$ cat config.mk
export PLATFORM = ihp-sg13g2
export DESIGN_NAME = pixel_mem_arbiter
export DESIGN_NICKNAME = d
export VERILOG_FILES = /design/src/rtl/pixel_mem_arbiter.sv
export SDC_FILE = /design/constraint.sdc
export NUM_CORES = 1
export LEC_CHECK = 0
export ABC_CLOCK_PERIOD_IN_PS = 1050
export BUFFER_PORTS_ARGS = -buffer_cell sg13g2_buf_2
export CORE_UTILIZATION = 43
export DETAILED_ROUTE_END_ITERATION = 7
export PLACE_DENSITY = 0.93
export RECOVER_POWER = 50
export SETUP_SLACK_MARGIN = 0.1
export SLEW_MARGIN = 20
export SYNTH_ARGS = -nofsm -noshare
export SYNTH_HDL_FRONTEND = slang
export SYNTH_SLANG_ARGS = --single-unit
$ cat constraint.sdc
create_clock -name Clk -period 1.05 [get_ports Clk]
set_input_delay 0.21 -clock Clk [delete_from_list [all_inputs] [get_ports Clk]]
set_output_delay 0.21 -clock Clk [all_outputs]
set_load 0.1 [all_outputs]
$ cat src/rtl/pixel_mem_arbiter.sv
// Round-robin arbiter that shares one single-port synchronous pixel RAM
// between two masters. It serialises their accesses and routes read data
// back to whichever master issued the read.
module pixel_mem_arbiter #(
  parameter int A_WIDTH = 17,
  parameter int D_WIDTH = 8
) (
  input  logic               Clk,
  input  logic               Rst,
  // requester 0
  input  logic               R0_Req,
  input  logic               R0_RW,
  input  logic [A_WIDTH-1:0] R0_Addr,
  input  logic [D_WIDTH-1:0] R0_WData,
  output logic               R0_Gnt,
  output logic               R0_RValid,
  output logic [D_WIDTH-1:0] R0_RData,
  // requester 1
  input  logic               R1_Req,
  input  logic               R1_RW,
  input  logic [A_WIDTH-1:0] R1_Addr,
  input  logic [D_WIDTH-1:0] R1_WData,
  output logic               R1_Gnt,
  output logic               R1_RValid,
  output logic [D_WIDTH-1:0] R1_RData,
  // RAM side
  output logic               M_En,
  output logic               M_RW,
  output logic [A_WIDTH-1:0] M_Addr,
  output logic [D_WIDTH-1:0] M_WData,
  input  logic [D_WIDTH-1:0] M_RData
);

  typedef enum logic [1:0] {
    IDLE = 2'd0,
    G0   = 2'd1,
    G1   = 2'd2
  } state_t;

  state_t               r_state;
  state_t               w_nextState;
  // r_last names the requester that won most recently (1 = R1), so the other one wins a tie
  logic                 r_last;
  logic                 w_nextLast;
  logic                 w_elig0;
  logic                 w_elig1;

  logic                 r_mEn;
  logic                 r_mRw;
  logic [A_WIDTH-1:0]   r_mAddr;
  logic [D_WIDTH-1:0]   r_mWData;
  logic                 r_gnt0;
  logic                 r_gnt1;
  logic                 w_nextRw;
  logic [A_WIDTH-1:0]   w_nextAddr;
  logic [D_WIDTH-1:0]   w_nextWData;

  logic                 r_tagValid;
  logic                 r_tagOwner;

  // A requester that holds the RAM this cycle is not eligible again, so its stale Req is ignored
  assign w_elig0 = R0_Req & ~r_gnt0;
  assign w_elig1 = R1_Req & ~r_gnt1;

  // Next-state arbitration plus the request fields captured for the coming RAM cycle
  always_comb begin
    w_nextState = IDLE;
    w_nextLast  = r_last;
    w_nextRw    = 1'b0;
    w_nextAddr  = '0;
    w_nextWData = '0;
    if (w_elig0 && w_elig1) begin
      w_nextState = r_last ? G0 : G1;
    end else if (w_elig0) begin
      w_nextState = G0;
    end else if (w_elig1) begin
      w_nextState = G1;
    end
    case (w_nextState)
      G0: begin
        w_nextLast  = 1'b0;
        w_nextRw    = R0_RW;
        w_nextAddr  = R0_Addr;
        w_nextWData = R0_WData;
      end
      G1: begin
        w_nextLast  = 1'b1;
        w_nextRw    = R1_RW;
        w_nextAddr  = R1_Addr;
        w_nextWData = R1_WData;
      end
      default: ;
    endcase
  end

  // State register and round-robin pointer
  always_ff @(posedge Clk or posedge Rst) begin
    if (Rst) begin
      r_state <= IDLE;
      r_last  <= 1'b1;
    end else begin
      r_state <= w_nextState;
      r_last  <= w_nextLast;
    end
  end

  // Registered RAM command and grant pulses, decoded from the next state
  always_ff @(posedge Clk or posedge Rst) begin
    if (Rst) begin
      r_mEn    <= 1'b0;
      r_mRw    <= 1'b0;
      r_mAddr  <= '0;
      r_mWData <= '0;
      r_gnt0   <= 1'b0;
      r_gnt1   <= 1'b0;
    end else begin
      r_mEn    <= (w_nextState != IDLE);
      r_mRw    <= w_nextRw;
      r_mAddr  <= w_nextAddr;
      r_mWData <= w_nextWData;
      r_gnt0   <= (w_nextState == G0);
      r_gnt1   <= (w_nextState == G1);
    end
  end

  // Read tag: remembers that the RAM cycle just issued was a read and who owns its data
  always_ff @(posedge Clk or posedge Rst) begin
    if (Rst) begin
      r_tagValid <= 1'b0;
      r_tagOwner <= 1'b0;
    end else begin
      r_tagValid <= r_mEn & ~r_mRw;
      r_tagOwner <= r_gnt1;
    end
  end

  assign M_En      = r_mEn;
  assign M_RW      = r_mRw;
  assign M_Addr    = r_mAddr;
  assign M_WData   = r_mWData;
  assign R0_Gnt    = r_gnt0;
  assign R1_Gnt    = r_gnt1;
  assign R0_RValid = r_tagValid & ~r_tagOwner;
  assign R1_RValid = r_tagValid & r_tagOwner;
  assign R0_RData  = M_RData;
  assign R1_RData  = M_RData;

endmodule

==> metrics, run 1 <==
Syn Area/Cell=21.7 sq um; Final Util=0.594; RSZ-0062 raised after global routing=false; initial drt markers=76; CTS H-Tree Depth=3; initial core utilization=0.446; Worst Tran Pin Value=433 ps; length of the first detailed-routing pass in iterations=6; worst clock skew=6.09 ps; Port-buffer cells=86; most frequent cells in the layout=buf_2 (88), dfrbpq_1 (31), a21o_1 (27); TritonCTS clock tree=done; CP Buf/Inv Count=1; maximum operating frequency=1.06 GHz; Antenna diodes=0; worst hold stages=2; Clk pin slew, worst setup/hold paths=40 ps; Tap Cells=0; Slew Viols, Final=0; initial antenna violation count=0; Vias/cell=5.47; Die H=113 um; Int Power=2480 uW; post-route minimum period=942 ps; Top delay family on crit path=buffers and inverters; most common cell after layout, fill and taps aside=buf_2; Peak supply drop=0.00563 V; DRT antenna net count=0; max-fanout violation count=0; # rows=20; switching fraction of total power=0.292; Net Sw Power=1020 uW; die area=12700 sq um; Final setup viols=0; largest net degree at the start of global routing=9; Critical Path Stages=1; critical path class=reg -> out; CP arrival=730 ps; slowest library cell on the worst path=buf_1; clock buffer count from CTS=9; critical path fanouts, max=1; vias=1182; status=finished, final reports clean; Yosys warning total=1; cell breakdown of the critical path=buf_1; Final Hold Viols=0; sequential element share of the synthesized area=0.602; DP Wirelength=5100 um; worst skew pair latency=210 ps; P_leak=0.173 uW; Overall Global Routing Usage=0.0702; first-pass GRT wire length=9280 um; GRT Residual Overflow=0; clk root buf=buf_4; Required @ worst endpoint=840 ps; startpoint class of the critical path=flop; synth top area cells=dfrbpq_1 (60%), a21o_1 (13%), and3_1 (13%); relative slew slack=0.827; TNS Setup=0 ps; P&R area growth vs syn=33.1%; PnR worst setup slack=108 ps; worst hold path type=in -> reg; #FFs+latches synth=32; Core Area=5840 sq um; Max Cap Violations=0; R2R depth=5; combinational share of power=0.274; crit share post-route=0.897; Post-Syn Nets=184; Synth cell types=15; vias in the first global route=1252; routability cong.=0.572; leading area contributor after synthesis=dfrbpq_1; clock sink total=32; Yosys top cell area share=0.602; layout cell share with drive strength beyond 1=0.481; max incr delay on CP=350 ps; I/O pins=111; fin nets=276; clock share of power=0.190; cts hold-fix bufs=0; Cells after Synth=120; Post-Syn Area=2610 sq um; fillers=306; DR WL/cell=28.7 um; final wirelength=6190 um; DRC viols=0; die width=113 um; crit end category=primary output; pre-CTS setup slack=70.8 ps; CTS Buffer Depth=2; Pwr Density=1010 nW/um^2; Flop pwr share=0.536
## synthesized netlist by cell type
| master | number |
|---|---|
| buf_2 | 1 |
| dfrbpq_1 | 32 |
| nor2b_2 | 1 |
| buf_8 | 3 |
| and2_1 | 2 |
| and3_1 | 26 |
| buf_4 | 4 |
| nand2b_1 | 1 |
| nand3b_1 | 1 |
| nor2b_1 | 2 |
| buf_1 | 16 |
| inv_1 | 2 |
| nand2b_2 | 1 |
| a21oi_2 | 1 |
| a21o_1 | 27 |
## worst paths after layout
kind	start	to	slack [ps]
max	M_Addr[4]	M_Addr[4]	110
min	R1_Addr[0]	M_Addr[0]	180
max reg2reg	R1_Gnt	M_Addr[16]	150
min reg2reg	R1_Gnt	r_tagOwner	230
max in group asynchronous	Rst	M_Addr[3]	400
min in group asynchronous	Rst	M_Addr[9]	370
## area by class of cell
cell class | instances | area [sq um] | area share
Sequential cell | 32 | 1570 | 0.452
Timing Repair Buffer | 105 | 943 | 0.272
Clock buffer | 15 | 174 | 0.0502
Inverter | 2 | 10.9 | 0.00314
Multi-Input combinational cell | 62 | 771 | 0.222
## cells by family after synthesis
family / synth area share
simple gates: 0.159
flops: 0.602
compound gates: 0.137
buf+inv: 0.102
## power by group through the flow
stage          Sequential (uW)  Combinational [uW]  Clock (uW)
2_1_floorplan             2380                 364           0
3_3_place_gp              1890                 946           0
3_5_place_dp              1890                 956           0
4_1_cts                   1880                 959         682
5_1_grt                   1880                1000         731
6_report                  1870                 959         666
## per-layer routing
layer / vias up / track usage / wire length [um]
Metal5: - / 0 / 0
Metal4: 0 / 0.00115 / 107
Metal3: 33 / 0.0935 / 2370
Metal2: 536 / 0.200 / 3720
Metal1: 613 / - / -
## metrics by stage
step                hold WS [ps]  area (sq um)  power, uW  cells
finish                       185          3470       3500    216
global route                 171          3470       3620    216
CTS                          179          3470       3520    216
detailed placement           221          3290       2850    201
global placement             216          3290       2830    201
floorplan                    301          2610       2750    120
## registers in the layout, summed over array words and instances (netlist names)
name and count:
r_tagOwner 1, R0_Gnt 1, M_RW 1, M_WData 8
M_En 1, R1_Gnt 1, r_tagValid 1, r_last 1
M_Addr 17
## what timing repair did
| action | CTS | global route |
|---|---|---|
| setup buffers | 0 | 0 |
| setup endpoints to repair | 0 | 12 |
| gates resized for setup | 0 | 5 |
Note: power is estimated with default switching activity, not from simulation.
==> run 2, diff against run 1 <==
--- a/config.mk
+++ b/config.mk
@@ -5,9 +5,12 @@
 export SDC_FILE = /design/constraint.sdc
 export NUM_CORES = 1
 export LEC_CHECK = 0
+export ABC_AREA = 1
 export ABC_CLOCK_PERIOD_IN_PS = 1050
 export BUFFER_PORTS_ARGS = -buffer_cell sg13g2_buf_2
-export CORE_UTILIZATION = 43
+export CORE_UTILIZATION = 44
+export CTS_CLUSTER_DIAMETER = 30
+export CTS_CLUSTER_SIZE = 8
 export DETAILED_ROUTE_END_ITERATION = 7
 export PLACE_DENSITY = 0.93
 export RECOVER_POWER = 50
==> metrics, run 2 <==
Peak supply drop=0.0133 V; Cells after Synth=156; critical path fanouts, max=8; top-count cell post-synth=nand3_1; Final Hold Viols=0; number of flip-flops in the largest register=17; crit share post-route=0.872; Yosys warning total=1; Die H=114 um; crit end category=flop; Final setup viols=0; gr busiest metal=Metal2; CP arrival=1010 ps; Tap Cells=0; RSZ-0062 raised after global routing=false; Pwr Density=1080 nW/um^2; die area=13000 sq um; status=finished, final reports clean; worst hold path type=in -> reg; Placed Cells=233; cts hold-fix bufs=0; post-route minimum period=915 ps; Synth cell types=15; final wirelength=6250 um; DRT antenna net count=0; P&R area growth vs syn=26.4%; top post-synthesis cells by count=nand3_1 (54), dfrbpq_1 (32), nand2_1 (28); leading area contributor after synthesis=dfrbpq_1; routing usage on Metal3=0.0907; P_leak=0.177 uW; Metal4 usage=0.000740; post-CTS setup buffer count=0; Core Area=5950 sq um; clock sink total=32; Overall Global Routing Usage=0.0655; vias=1270; Total Power=3760 uW; Syn Area/Cell=17.7 sq um; vias in the first global route=1333; Main synth FF type=dfrbpq_1; startpoint class of the critical path=flop; I/O pins=111; #FFs+latches synth=32; synth top area cells=dfrbpq_1 (57%), nand3_1 (18%), nand2_1 (7.4%); CTS H-Tree Depth=3; Port-buffer cells=86; fin cells=249; PnR worst setup slack=135 ps; DP Wirelength=5180 um; Slew Viols, Final=0; critical path class=reg -> reg; routability cong.=0.494; GRT Residual Overflow=0; design area=3490 sq um; largest net degree at the start of global routing=9; CTS Buffer Depth=2; fin nets=308; TritonCTS clock tree=done; most frequent cells in the layout=buf_2 (88), nand3_1 (54), dfrbpq_1 (32); Post-DP Area=3300 sq um; die width=114 um; worst clock skew=6.02 ps; DRC viols=0; Worst Tran Pin Value=242 ps; clk root buf=buf_4; most common cell after layout, fill and taps aside=buf_2; worst skew pair latency=210 ps; Max Cap Violations=0; max-fanout violation count=0; Required @ worst endpoint=1150 ps; Metal2 Usage GRT=0.182; DR WL/cell=25.1 um; clock buffer count from CTS=9; initial drt markers=60; Yosys top cell area share=0.568; maximum operating frequency=1.09 GHz; layout cell share with drive strength beyond 1=0.410; Antenna diodes=0; TNS Setup=0 ps; sequential element share of the synthesized area=0.568; # rows=20; pre-CTS setup slack=108 ps; initial antenna violation count=0; length of the first detailed-routing pass in iterations=4; initial core utilization=0.464; relative slew slack=0.903; first-pass GRT wire length=8980 um; Post-Syn Area=2760 sq um; Clk pin slew, worst setup/hold paths=40 ps; Post-Syn Nets=220; Vias/cell=5.10
==> run 2: power breakdown <==
group / internal, uW / total, uW / switching, uW
clock: 388 / 667 / 279
sequential: 1900 / 1940 / 42.9
combinational: 258 / 1150 / 892
==> run 2: kinds of logic (layout without fill, tap and decap cells) <==
family                 after synthesis  after routing  synth area share
and+or+nand+nor                     87             87             0.270
buffers and inverters               35            128             0.155
DFF                                 32             32             0.568
AOI/OAI and AO/OA                    2              2           0.00657
==> run 2: stage by stage <==
| step | utilization | hold slack [ps] |
|---|---|---|
| floorplan | - | 286 |
| global placement | 0.555 | 228 |
| detailed placement | 0.555 | 230 |
| CTS | 0.586 | 155 |
| global route | 0.586 | 146 |
| finish | 0.586 | 162 |
==> run 2: metal layers <==
metal / part of all wire / wire (um)
Metal5: 0 / 0
Metal2: 0.59 / 3690
Metal3: 0.40 / 2490
Metal4: 0.010 / 63
==> run 2: critical path, cell delays in order, from the launching register on <==
cell,delay (ps)
dfrbpq_1,200
nor2b_1,210
buf_1,220
nand3_1,130
nand2_1,50
==> run 2: final cells by class <==
cell class	count	area, sq um
Clock buffer	16	181
Timing Repair Buffer	105	936
Fill cell	318	2460
Multi-Input combinational cell	89	764
Sequential cell	32	1570
Inverter	7	39.9
==> run 2: what timing repair did <==
item / CTS / global route
setup endpoints to repair: 0 / 3
gates resized for setup: 0 / 3
endpoints found under the hold margin: 0 / 0
==> run 2: path summary, 6_finish.rpt <==
kind / from / endpoint / slack, ps / cells past startpoint
max: R0_Gnt / M_Addr[5] / 130 / 4
min: R1_Addr[0] / M_Addr[0] / 160 / 3
max reg2reg: R0_Gnt / M_Addr[5] / 130 / 4
min reg2reg: R1_Gnt / r_tagOwner / 250 / 0
max in group asynchronous: Rst / R1_Gnt / 470 / 3
min in group asynchronous: Rst / M_RW / 290 / 2
